==> config.mk <==
export PLATFORM = asap7
export DESIGN_NAME = rv_wb
export DESIGN_NICKNAME = d
export VERILOG_FILES = /design/src/rtl/rv_pkg.sv /design/src/rtl/rv_ld_align.sv /design/src/rtl/rv_wb.sv
export VERILOG_INCLUDE_DIRS = /design/src /design/src/rtl
export SDC_FILE = /design/constraint.sdc
export NUM_CORES = 1
export LEC_CHECK = 0
export BUFFER_PORTS_ARGS = -buffer_cell BUFx4_ASAP7_75t_R
export CAP_MARGIN = 20
export CORE_MARGIN = 2
export CORE_UTILIZATION = 53
export CORNER = TC
export CTS_BUF_LIST = BUFx16f_ASAP7_75t_R
export DETAILED_ROUTE_END_ITERATION = 10
export PLACE_DENSITY = 0.83
export SKIP_CTS_REPAIR_TIMING = 1
export SYNTH_ARGS = -nofsm -noshare
export SYNTH_HDL_FRONTEND = slang
export SYNTH_SLANG_ARGS = --single-unit
==> constraint.sdc <==
# times in ps, capacitances in fF
create_clock -name clk -period 430 [get_ports clk]
set_input_delay 64.5 -clock clk [delete_from_list [all_inputs] [get_ports clk]]
set_output_delay 64.5 -clock clk [all_outputs]
set_load 1 [all_outputs]
==> src/rtl/dff_macros.svh <==
// Asynchronous active-low reset flop macros.
`ifndef DFF_MACROS_SVH
`define DFF_MACROS_SVH

`define DFF_AR(ck, rn, q, d, rv) \
  always_ff @(posedge ck or negedge rn) begin \
    if (!rn) q <= rv; \
    else q <= d; \
  end

`define DFF_AR_EN(ck, rn, en, q, d, rv) \
  always_ff @(posedge ck or negedge rn) begin \
    if (!rn) q <= rv; \
    else if (en) q <= d; \
  end

`endif

==> src/rtl/rv_pkg.sv <==
// Shared types and constants for the RV write-back stage.
package rv_pkg;

  // Write-back source: registered PC+4/ALU result or aligned load data.
  typedef enum logic {
    SEL_PRE  = 1'b0,
    SEL_DMEM = 1'b1
  } t_wb_sel;

  localparam logic [3:0] BE_BYTE = 4'b0001;
  localparam logic [3:0] BE_HALF = 4'b0011;
  localparam logic [3:0] BE_WORD = 4'b1111;

  typedef struct packed {
    logic       valid;
    t_wb_sel    sel_wb;
    logic       rf_wr_en;
    logic [4:0] rd_addr;
    logic       dmem_rd_en;
    logic [3:0] dmem_byte_en;
    logic       dmem_sign_ext;
    logic [1:0] addr_lsb;
  } t_wb_ctrl;

  typedef enum logic {
    WB_IDLE = 1'b0,
    WB_WAIT = 1'b1
  } t_wb_state;

  // Halves must not straddle the word; words must be word-aligned.
  function automatic logic is_misaligned(input logic [3:0] be, input logic [1:0] lsb);
    return ((be == BE_HALF) && (lsb == 2'b11)) || ((be == BE_WORD) && (lsb != 2'b00));
  endfunction

endpackage

==> src/rtl/rv_ld_align.sv <==
// Load data alignment: shift by byte offset, select width, sign/zero extend.
module rv_ld_align
  import rv_pkg::*;
(
  input  logic [31:0] rsp_data,
  input  logic [3:0]  byte_en,
  input  logic [1:0]  addr_lsb,
  input  logic        sign_ext,
  output logic [31:0] ld_data
);

  logic [31:0] shifted;

  // Right-justify the addressed bytes, then extend to 32 bits.
  always_comb begin
    shifted = rsp_data >> {addr_lsb, 3'b000};
    case (byte_en)
      BE_BYTE: ld_data = {{24{sign_ext & shifted[7]}}, shifted[7:0]};
      BE_HALF: ld_data = {{16{sign_ext & shifted[15]}}, shifted[15:0]};
      default: ld_data = shifted;
    endcase
  end

endmodule

==> src/rtl/rv_wb.sv <==
// Write-back stage: load wait FSM, register-file write, forwarding, counters.
`include "dff_macros.svh"

module rv_wb
  import rv_pkg::*;
(
  input  logic        clk,
  input  logic        rst,
  input  t_wb_ctrl    ctrl,
  input  logic [31:0] pre_wb_data_Q104H,
  input  logic        dmem_rsp_valid_Q104H,
  input  logic [31:0] dmem_rsp_data_Q104H,
  output logic        ready_Q104H,
  output logic        rf_wr_en_Q104H,
  output logic [4:0]  rf_wr_addr_Q104H,
  output logic [31:0] rf_wr_data_Q104H,
  output logic        fwd_valid_Q105H,
  output logic [4:0]  fwd_addr_Q105H,
  output logic [31:0] fwd_data_Q105H,
  output logic        misalign_err_Q104H,
  output logic        spurious_rsp_Q104H,
  output logic [31:0] retired_cnt,
  output logic [15:0] ld_stall_cnt
);

  t_wb_state   state_q, state_d;
  logic        load, stall, commit, misaligned, wr_en;
  logic [31:0] ld_data, wr_data, retired_d;
  logic [15:0] stall_cnt_d;

  rv_ld_align u_ld_align (
    .rsp_data (dmem_rsp_data_Q104H),
    .byte_en  (ctrl.dmem_byte_en),
    .addr_lsb (ctrl.addr_lsb),
    .sign_ext (ctrl.dmem_sign_ext),
    .ld_data  (ld_data)
  );

  // Stall/commit decode and next-state logic; every strobe is gated by rst
  // so the stage looks idle and ready while held in reset.
  always_comb begin
    load       = ctrl.valid & ctrl.dmem_rd_en;
    misaligned = load & is_misaligned(ctrl.dmem_byte_en, ctrl.addr_lsb);
    if (state_q == WB_IDLE) stall = rst & load & ~dmem_rsp_valid_Q104H;
    else                    stall = rst & ~dmem_rsp_valid_Q104H;
    commit  = rst & ~stall;
    wr_en   = commit & ctrl.valid & ctrl.rf_wr_en & (ctrl.rd_addr != 5'd0) & ~misaligned;
    wr_data = (ctrl.sel_wb == SEL_DMEM) ? ld_data : pre_wb_data_Q104H;

    state_d = state_q;
    case (state_q)
      WB_IDLE: if (load && !dmem_rsp_valid_Q104H) state_d = WB_WAIT;
      WB_WAIT: if (dmem_rsp_valid_Q104H)          state_d = WB_IDLE;
      default:                                    state_d = WB_IDLE;
    endcase

    retired_d   = retired_cnt + {31'd0, commit & ctrl.valid};
    stall_cnt_d = (stall && (ld_stall_cnt != 16'hFFFF)) ? ld_stall_cnt + 16'd1 : ld_stall_cnt;
  end

  assign ready_Q104H        = ~stall;
  assign rf_wr_en_Q104H     = wr_en;
  assign rf_wr_addr_Q104H   = ctrl.rd_addr;
  assign rf_wr_data_Q104H   = wr_data;
  assign misalign_err_Q104H = commit & misaligned;
  assign spurious_rsp_Q104H = rst & (state_q == WB_IDLE) & dmem_rsp_valid_Q104H & ~load;

  // FSM state; reset drops any outstanding load.
  `DFF_AR(clk, rst, state_q, state_d, WB_IDLE)

  // Forwarding valid follows the issued write, cleared on idle cycles.
  `DFF_AR(clk, rst, fwd_valid_Q105H, wr_en, 1'b0)

  // Forwarding address captured on each issued write.
  `DFF_AR_EN(clk, rst, wr_en, fwd_addr_Q105H, ctrl.rd_addr, '0)

  // Forwarding data captured on each issued write.
  `DFF_AR_EN(clk, rst, wr_en, fwd_data_Q105H, wr_data, '0)

  // Committed-instruction counter, wraps naturally.
  `DFF_AR(clk, rst, retired_cnt, retired_d, '0)

  // Load stall-cycle counter, saturating.
  `DFF_AR(clk, rst, ld_stall_cnt, stall_cnt_d, '0)

endmodule

Word-level counts from Yosys, hierarchy flattened
Cells that the tools add are included.
{"block": "word_totals", "inputBits": 83, "output_inout_bits": 127, "wordCells": 49, "reg_bits": 87}
{"block": "op_classes", "shift": 1, "add_sub_neg": 2, "n_reduce_logical": 8, "n_eq_ne": 5, "bitwise_logic": 21, "muxes": 6}
{"op": "one-hot mux 32 bit (2 select lines)", "n": 1}
{"op": "adder 32 x 1 -> 32 bit", "n": 1}
{"op": "two-way mux 32 bit", "n": 1}
{"op": "right shift 32 x 5 -> 32 bit", "n": 1}
{"op": "adder 16 x 1 -> 16 bit, second input constant", "n": 1}
{"op": "bitwise AND 1 bit", "n": 16}
{"op": "inequality test 16 bit, second input constant", "n": 1}
{"op": "inverter 1 bit", "n": 5}
{"op": "nonzero test 5 bit", "n": 1}
{"op": "equality test 4 x 1 -> 1 bit, second input constant", "n": 1}
{"op": "equality test 4 x 2 -> 1 bit, second input constant", "n": 1}
{"op": "equality test 4 bit, second input constant", "n": 1}
{"op": "logical AND 1 bit", "n": 4}
{"op": "two-way mux 1 bit", "n": 3}
{"op": "equality test 2 bit, second input constant", "n": 1}
{"op": "one-hot mux 1 bit (2 select lines)", "n": 1}
{"op": "nonzero test 2 bit", "n": 1}
{"op": "logical NOT 1 bit", "n": 1}
{"op": "logical OR 1 bit", "n": 1}

Depth between registers and ports, before layout
Gate-level depths: netlist (run 1).
{"block": "logic_depth", "word_depth": 10, "ltp_mapped": 8, "mapped_depth_nobuf": 6}

Cells and area by module
From an unflattened synthesis (run 1), not the netlist that was laid out.
{"block": "hier_totals", "cells_unflattened": 628, "hier_area_um2": 82.712}
{"mod": "rv_wb", "cells_each": 493, "n_inst": 1, "seq_area_each_um2": 32.980, "area_per_inst_um2": 68.949}
{"mod": "rv_ld_align", "cells_each": 135, "n_inst": 1, "seq_area_each_um2": 0.000, "area_per_inst_um2": 13.764}

Worst setup path after synthesis (run 1)
OpenSTA, ideal clock, no wires.
{"block": "synth_path", "path_kind": "register to register", "from": "reg ld_stall_cnt[0]", "to": "reg ld_stall_cnt[13]", "t_arrival_ps": 288.8, "path_buffers": 0, "slack_ps": 116.0, "stages_incl_launch_ff": 6, "period_less_slack_ps": 314.0, "setup_time_ps": 25.2, "required_ps": 404.8, "cell_sequence": "DFFASRHQNx1 -> OR4x1 -> OR5x1 -> OR4x1 -> OR3x1 -> XNOR2x1"}
{"block": "synth_via", "elab_chain_len": 2, "elab_cells_between_ends": 3, "cone_classes": "add/sub (1); eq/ne (1); reduce/logical (1)"}
{"item": "start: declaration", "line": "rv_wb.sv:23", "text": "output logic [15:0] ld_stall_cnt"}
{"item": "parallel branches: the longest is 2 deep, another holds adder 16 x 1 -> 16 bit"}
Parallel ways; which one is timed is not known.
A chain may end at the register's enable or synchronous reset.

Final worst setup path (run 1)
{"block": "layout_path", "from": "in ctrl[0] (netlist name)", "to": "out rf_wr_data_Q104H[27]"}
{"block": "layout_via", "elab_chain_len": 4, "elab_cells_between_ends": 5, "cone_classes": "shift (1); mux (2); bitwise (2)"}
{"item": "start: declaration", "line": "rv_wb.sv:9", "text": "input t_wb_ctrl ctrl,"}
{"item": "right shift 32 x 5 -> 32 bit (*)", "line": "rv_ld_align.sv:16", "text": "shifted = rsp_data >> {addr_lsb, 3'b000};"}
{"item": "bitwise AND 1 bit, on equally long branches", "line": "rv_ld_align.sv:19, rv_ld_align.sv:18"}
{"item": "one-hot mux 32 bit (2 select lines) (*)", "line": "rv_ld_align.sv:17", "text": "case (byte_en)"}
{"item": "two-way mux 32 bit (*)", "line": "rv_wb.sv:48", "text": "wr_data = (ctrl.sel_wb == SEL_DMEM) ? ld_data : pre_wb_data_Q104H;"}
{"item": "end: declaration", "line": "rv_wb.sv:16", "text": "output logic [31:0] rf_wr_data_Q104H,"}
Mark *: on every way between the ends. The rest lies on a longest branch, timed or not.

==> results summary, run 1 <==
The flop and latch count out of synthesis is 87. The average routed wire per standard cell came out at 2.36 µm. DFFASRHQNx1_ASAP7_75t_R takes more of the synthesized area than any other cell.

The routed via count divided by cell count came out at 6.94. After synthesis, the largest family of logic cells by area is compound AO/OA/AOI/OAI gates. The floorplan die width came out at 16.6 µm. The final critical delay including setup and external delays is 376 ps. In the finished design, the share of the clock period the worst path needs comes to 87.4%. Entering global routing, the biggest net connects 61 pins. The first global-routing pass estimated 3530 µm of wire. The die area is 274 µm². The signed area change from the synthesized netlist to the final layout came out at 34.8%. 0 antenna diodes ended up in the layout. In this run the standard cell core region covers 152 µm². The via total after detailed routing is 6845.

The headroom to the max-slew limit is 36.7%. Together, buffers and inverters on the worst path number 3. The total global-route track usage is 9.98%. Once detailed placement completed, the half-perimeter wirelength came to 1930 µm. The net total in the final layout came out at 974. The count of warnings emitted by yosys came out at 1. After synthesis, the cell types taking the most area are DFFASRHQNx1_ASAP7_75t_R, XNOR2x2_ASAP7_75t_R, AO21x1_ASAP7_75t_R, INVx1_ASAP7_75t_R, AND2x2_ASAP7_75t_R. The maximum clock path buffer count came out at 2. After layout, the design draws a total of 0.000817 W. Walking the worst path, the cells encountered are BUFx4 -> BUFx3 -> NAND2x1 -> OA222x2 -> OA31x2 -> BUFx4.

Buffers inserted during clock tree synthesis total 9. In this run the remaining antenna-violating nets after routing total 0. The total power per unit cell area came out at 7250 nW/µm². The run finished with clean final reports. Counting stages on the worst path, the most repeated cell is BUFx4_ASAP7_75t_R. STA puts the critical path data arrival time at 311 ps. Setup violations remaining at the end of the flow were counted as 0.

On the critical path, the stage with the largest delay is an instance of OA222x2_ASAP7_75t_R. The transition time at the pin with the least slew margin came out at 203 ps. For this run, design rule violations remaining after detail routing come to 0. IR analysis of the VDD net gives a maximum drop of 2.49 mV.

Routability-driven placement finished with a final weighted congestion of 0.582. The worst setup path is launched from an input port. The longest individual stage delay on the worst path is 72 ps.

Derived from the worst setup path, the maximum achievable clock frequency is 2660 MHz. The area share of the largest cell type after synthesis is 39.5%. The final wirelength came out at 2330 µm. TritonCTS built the clock tree. Summed over all cells, the static leakage comes to 92.0 nW. The starting utilization of the core area is 55.1%. The via count of the first global-routing pass came out at 6427. The share of post-route cells with drive strength above 1 is 45.6%. The setup path with the least slack is of type in -> out. The clock tree skew after final layout came out at 4.16 ps. The highest fanout seen on the critical path came out at 30. The min-delay analysis places its worst path in the category in -> async. The number of buffers added on ports is 209. The clock-pin transition on the worst setup and hold timing paths is 12 ps. For the worst setup path, the data required time is 366 ps. The hold violation total from the final report is 0. The kind of cell adding the most delay to the critical path is compound AO/OA/AOI/OAI gates. The library cell used most frequently in the layout, excluding fill and tap cells, is BUFx4_ASAP7_75t_R. The number of max-capacitance violations reported is 0. The chip height is 16.6 µm. The adder-cell area share of the yosys netlist is 0%. The simple-gate share of the synthesized area is 19.4%. The max-slew violation total from the final report was 0. The kind of end point of the critical path is a primary output.

The clock tree synthesis step divided the H-tree into 3 levels. In the layout the commonest cells are BUFx4_ASAP7_75t_R, INVx1_ASAP7_75t_R, DFFASRHQNx1_ASAP7_75t_R, TIEHIx1_ASAP7_75t_R, AO21x1_ASAP7_75t_R. The post-synthesis average cell area came out at 0.136 µm².

The post-synthesis instance total is 613. The compound-gate portion of the synthesized area is 24.4%. The final setup TNS came out at 0 ps. The clock net sink count came out at 87.

The sequential share of the synthesized area is 39.5%. The final global-route overflow total is 0. After Yosys synthesis, XOR and XNOR cells account for 7.50% of the synthesized area. Clock tree synthesis selected as its root buffer the cell BUFx16f_ASAP7_75t_R. Setup repair after global routing left no endpoint under its margin.

The area of the mapped netlist came out at 83.5 µm². The total number of placement rows came out at 45. The later pin in the worst-skew pair is clocked with a latency of 48 ps. The I/O pin count came out at 210.

For this run, the detailed router's first-pass iteration total came to 4. The unique cell type count in the Yosys netlist is 31. The number of DRC violations after detailed-routing iteration 0 came out at 195.
through the flow:
step | cell area, µm² | utilization [%] | instances | setup WS, ps | hold WS (ps)
floorplan | 87.3 | - | 699 | 116 | 43.3
global placement | 109 | 72.1 | 970 | 64.3 | 59.2
detailed placement | 109 | 72.1 | 970 | 58.2 | 60.2
CTS | 113 | 74.3 | 986 | 58.0 | 28.0
global route | 113 | 74.3 | 986 | 47.2 | 30.0
finish | 113 | 74.3 | 986 | 54.2 | 29.4
flip-flops by register name (all words and copies together) (netlist names):
signal           count
fwd_data_Q105H      32
retired_cnt         32
ld_stall_cnt        16
fwd_addr_Q105H       5
fwd_valid_Q105H      1
state_q              1
area by class of cell:
class                      instances  area, µm²
clock inverter                     7      0.423
fill                             802       39.0
tap                               90       2.62
clock buffer                       9       2.89
sequential                        87       33.0
multi-input combinational        377       42.9
tie                               87       3.81
timing repair buffer             218       22.1
inverter                         111       4.87
cells by family (layout without fill, tap and decap cells):
family                 Yosys count  count (layout)
AO/OA/AOI/OAI                  163             163
other                            1              87
flip-flops                      87              87
XOR/XNOR                        39              39
buffers and inverters          148             345
AND/OR/NAND/NOR                175             175
synthesized netlist by cell type, drive strengths merged:
| library cell | instances |
|---|---|
| OR5 | 6 |
| OR4 | 27 |
| TIEHI | 1 |
| AOI211 | 8 |
| NOR2 | 18 |
| OR3 | 22 |
| AO211 | 2 |
| AND2 | 46 |
| AOI21 | 10 |
| AO31 | 8 |
| AND5 | 3 |
| NAND3 | 1 |
| INV | 111 |
| OA211 | 9 |
| AO21 | 57 |
| OAI21 | 6 |
| OA222 | 1 |
| BUF | 37 |
| DFFASRHQN | 87 |
| OA21 | 37 |
| OA31 | 16 |
| AND4 | 8 |
| NOR3 | 1 |
| AND3 | 7 |
| NAND2 | 16 |
| XNOR2 | 39 |
| OR2 | 20 |
| AO221 | 9 |
per-layer routing:
metal	global-route usage [%]	vias to the layer above	wire, µm
M1	-	2515	-
M2	17.9	3633	691
M3	19.4	570	1080
M4	7.62	127	415
M5	4.28	0	138
M6	0	0	0
M7	0	-	0
report_power, final:
group | internal [W] | switching [W] | total (W)
Sequential | 0.000249 | 0.0000258 | 0.000275
Clock | 0.000148 | 0.0000979 | 0.000246
Combinational | 0.000175 | 0.000121 | 0.000296
Total | 0.000572 | 0.000244 | 0.000817
final timing paths:
check	from	endpoint	slack (ps)	cells after the start
setup reg to reg	ld_stall_cnt[0]	ld_stall_cnt[13]	100	5
min in group clk	dmem_rsp_valid_Q104H	state_q	39	2
hold / removal	rst	fwd_data_Q105H[14]	29	1
hold reg to reg	ld_stall_cnt[15]	ld_stall_cnt[15]	59	1
setup / recovery	ctrl[0]	rf_wr_data_Q104H[27]	54	6
max in group asynchronous	rst	ld_stall_cnt[7]	265	2
Note: power is estimated with default switching activity, not from simulation.
==> run 2, diff against run 1 <==
--- a/config.mk
+++ b/config.mk
@@ -6,10 +6,11 @@
 export SDC_FILE = /design/constraint.sdc
 export NUM_CORES = 1
 export LEC_CHECK = 0
+export ABC_AREA = 1
 export BUFFER_PORTS_ARGS = -buffer_cell BUFx4_ASAP7_75t_R
 export CAP_MARGIN = 20
 export CORE_MARGIN = 2
-export CORE_UTILIZATION = 53
+export CORE_UTILIZATION = 54
 export CORNER = TC
 export CTS_BUF_LIST = BUFx16f_ASAP7_75t_R
 export DETAILED_ROUTE_END_ITERATION = 10
==> run 2 against run 1 <==
Compared with the run above: synthesized area rose by 13%; combinational power increased by 16%; core utilization decreased by 1.8 points; first-iteration DRC count is 30% lower; non-clock buffer count increased by 3; register-to-register slack got worse by 29 ps; final cell count rose by 14%; design area grew 9.9%; die area rose by 8.4%; via count grew 7.1%; synthesized cell count is 22% higher; fmax decreased by 5.9%; largest cell class unchanged; largest power group unchanged.
==> results summary, run 2 <==
Status: finished, final reports clean (unchanged). The signed area change from the synthesized netlist to the final layout came out at 30.8% (was 34.8%). The post-synthesis instance total came out at 745 (was 613). Unrepaired setup endpoints after global routing: no (unchanged). The worst voltage drop across the vdd grid is 2.57 mV (was 2.49 mV). The count of antenna diodes in the layout was 0 (unchanged). The via total after detailed routing came out at 7332 (was 6845). The die area came out at 297 µm² (was 274 µm²). The share of post-route cells with drive strength above 1 came out at 35.6% (was 45.6%). Cell types with the largest area share after synthesis: DFFASRHQNx1_ASAP7_75t_R, OAI21x1_ASAP7_75t_R, AOI21x1_ASAP7_75t_R, INVx1_ASAP7_75t_R, NAND3x1_ASAP7_75t_R (was DFFASRHQNx1_ASAP7_75t_R, XNOR2x2_ASAP7_75t_R, AO21x1_ASAP7_75t_R, INVx1_ASAP7_75t_R, AND2x2_ASAP7_75t_R).

The headroom to the max-slew limit is 44.3% (was 36.7%). The final global-route overflow total came to 0 (unchanged). The clock net sink count is 87 (unchanged).

The critical path class was in -> out (unchanged). The count of warnings emitted by yosys came out at 1 (unchanged). The total global-route track usage came out at 9.92% (was 9.98%).

The chip height is 17.2 µm (was 16.6 µm). The placer congestion estimate is 0.595 (was 0.582). The power share of the combinational group is 39.1% (was 36.2%).

The endpoint of the worst-slack reg-to-reg timing path was ld_stall_cnt[0] (was ld_stall_cnt[13]). The reg2reg setup slack is 71 ps (was 100 ps). The library cell with the highest instance count after synthesis is INVx1_ASAP7_75t_R (unchanged). The depth of the worst register-to-register path is 8 (was 5). The longest individual stage delay on the worst path is 86 ps (was 72 ps). The sequential share of the synthesized area is 34.8% (was 39.5%). The fraction of registers with async set/reset came out at 100% (unchanged). The clock-pin transition on the worst setup and hold timing paths is 12 ps (about the same). The later-pin clock latency in the skew report came out at 48 ps (about the same). The final core utilization is 72.5% (was 74.3%). The final count of negative-setup-slack endpoints is 0 (unchanged). The residual antenna-violating net count after detailed routing came to 0 (unchanged). The startpoint of the lowest-slack register-to-register path is ld_stall_cnt[0] (unchanged). The number of buffers added on ports is 209 (unchanged). The leading register cell type out of synthesis is DFFASRHQNx1_ASAP7_75t_R (unchanged). The switching power is 0.000304 W (was 0.000244 W).

The starting utilization of the core area came out at 55.4% (was 55.1%). Series of cell instances along the critical path: BUFx4 -> INVx3 -> AOI21x1 -> AO22x1 -> OAI21x1 -> OAI21x1 -> INVx1 -> BUFx4 (was BUFx4 -> BUFx3 -> NAND2x1 -> OA222x2 -> OA31x2 -> BUFx4). The post-synthesis average cell area is 0.127 µm² (was 0.136 µm²). The final clock period utilization by the worst path is 92.9% (was 87.4%). The sequential fraction of design power came out at 32.2% (was 33.7%). The CTS tree is built (unchanged).

The number of DRC violations after detailed routing is 0 (unchanged). The data arrival at the endpoint of the critical path came to 335 ps (was 311 ps). Most frequent cells after synthesis: INVx1_ASAP7_75t_R, DFFASRHQNx1_ASAP7_75t_R, OAI21x1_ASAP7_75t_R (was INVx1_ASAP7_75t_R, DFFASRHQNx1_ASAP7_75t_R, AO21x1_ASAP7_75t_R).

The total power per unit cell area is 7090 nW/µm² (was 7250 nW/µm²). The floorplan die width is 17.2 µm (was 16.6 µm). The flop and latch count out of synthesis is 87 (unchanged). The placed wire-length estimate after detailed placement is 2040 µm (was 1930 µm). The global-route wire length before repair is 3770 µm (was 3530 µm). The kind of end point of the critical path is a primary output (unchanged).

The net total in the final layout is 1108 (was 974). The final setup TNS is 0 ps (unchanged). The unique cell type count in the Yosys netlist came out at 35 (was 31).

The cell type contributing the most total cell area after synthesis was DFFASRHQNx1_ASAP7_75t_R (unchanged). The number of CTS-inserted buffers is 9 (unchanged). The part of the power in the clock network came to 28.7% (was 30.1%). The area share of the largest cell type after synthesis came out at 34.8% (was 39.5%).

The commonest non-fill, non-tap cell in the layout is BUFx4_ASAP7_75t_R (unchanged). The internal power component came out at 0.000574 W (was 0.000572 W). The maximum number of pins on one net before global-route repair came out at 78 (was 61). The total buffers and inverters traversed by the critical path came out at 4 (was 3). The iteration count of the initial detailed-routing pass is 4 (unchanged). The final wirelength is 2450 µm (was 2330 µm). The highest fanout seen on the critical path came to 16 (was 30). The routed via count divided by cell count is 6.51 (was 6.94). The number of non-filler instances in the completed layout is 1126 (was 986). Most frequent cells in the layout: BUFx4_ASAP7_75t_R, INVx1_ASAP7_75t_R, DFFASRHQNx1_ASAP7_75t_R, TIEHIx1_ASAP7_75t_R, OAI21x1_ASAP7_75t_R (was BUFx4_ASAP7_75t_R, INVx1_ASAP7_75t_R, DFFASRHQNx1_ASAP7_75t_R, TIEHIx1_ASAP7_75t_R, AO21x1_ASAP7_75t_R). The via count of the first global-routing pass came out at 6923 (was 6427).

The area of the mapped netlist came out at 94.6 µm² (was 83.5 µm²). The maximum clock path buffer count came out at 2 (unchanged). The clock tree skew after final layout came out at 3.44 ps (was 4.16 ps). The area of the core region was 171 µm² (was 152 µm²). The average routed wire per standard cell came out at 2.18 µm (was 2.36 µm). The type of element launching the critical path was an input port (unchanged). The standby leakage power is 99.7 nW (was 92.0 nW). The kind of cell adding the most delay to the critical path is compound AO/OA/AOI/OAI gates (unchanged). The number of instances in the placed design is 1110 (was 970). The upper clock frequency limit is 2500 MHz (was 2660 MHz).

The number of max-capacitance violations reported is 0 (unchanged). The slowest cell on the critical path is OAI21x1_ASAP7_75t_R (was OA222x2_ASAP7_75t_R). The total number of placement rows is 48 (was 45). The switching part of the total is 34.6% (was 29.9%). The critical path startpoint is ctrl[0] (unchanged). The I/O pin count came out at 210 (unchanged). The type of the tightest min-delay check was in -> async (unchanged). The critical path data required time is 366 ps (about the same).

The final critical delay including setup and external delays was 399 ps (was 376 ps). The hold violation total from the final report came to 0 (unchanged). The number of DRC violations after detailed-routing iteration 0 was 136 (was 195). The max-slew violation total from the final report came out at 0 (unchanged). The transition time at the pin with the least slew margin came out at 178 ps (was 203 ps). The clock root buffer is BUFx16f_ASAP7_75t_R (unchanged). The maximum level of the CTS H-tree is 3 (unchanged).
[run 2: worst max-delay path by stage]
stage	end	slack [ps]	cells after the start
2_1_floorplan	rf_wr_data_Q104H[21]	87	10
3_3_place_gp	rf_wr_data_Q104H[30]	35	8
3_5_place_dp	rf_wr_data_Q104H[30]	31	8
5_1_grt	rf_wr_data_Q104H[22]	20	8
4_1_cts	rf_wr_data_Q104H[30]	31	8
6_report	rf_wr_data_Q104H[30]	31	8
[run 2: per-layer routing]
| layer | wire length, µm | vias up | GRT usage, % |
|---|---|---|---|
| M6 | 0 | 0 | 0 |
| M1 | - | 2801 | - |
| M7 | 0 | - | 0 |
| M4 | 412 | 112 | 7.39 |
| M5 | 95 | 0 | 2.54 |
| M2 | 762 | 3892 | 18.6 |
| M3 | 1180 | 527 | 20.0 |
[run 2: final cells by class]
type | count | area [µm²]
clock buffers | 9 | 2.89
clock inverters | 7 | 0.496
inverters | 152 | 6.75
well taps | 96 | 2.80
repair buffers | 221 | 22.5
fillers | 937 | 47.0
tie cells | 87 | 3.81
flip-flops and latches | 87 | 33.0
multi-input cells | 467 | 51.6
[run 2: kinds of logic (layout without fill, tap and decap cells)]
kind of cell	count (synthesis)	in the layout	share of synthesized area (%)
compound gates	184	184	21.4
xor+xnor	31	31	5.28
buf+inv	190	389	10.6
flops	87	87	34.8
other cells	1	87	0.0462
simple gates	252	252	27.8
[run 2: through the flow]
step | hold slack, ps | area [µm²] | worst slack (ps) | total power, W
finish | 21.6 | 124 | 30.6 | 0.000878
global route | 19.5 | 124 | 19.5 | 0.000909
CTS | 20.0 | 124 | 30.5 | 0.000883
detailed placement | 56.7 | 120 | 30.5 | 0.000633
global placement | 56.2 | 120 | 34.7 | 0.000629
floorplan | 43.3 | 98.4 | 86.8 | 0.000491
[run 2: power groups by stage]
| stage | registers, W | clock network (W) | logic, W |
|---|---|---|---|
| after floorplan | 0.000278 | 0 | 0.000212 |
| after global placement | 0.000285 | 0 | 0.000344 |
| after detailed placement | 0.000286 | 0 | 0.000347 |
| after CTS | 0.000282 | 0.000253 | 0.000347 |
| after global routing | 0.000285 | 0.000262 | 0.000362 |
| final | 0.000282 | 0.000252 | 0.000344 |
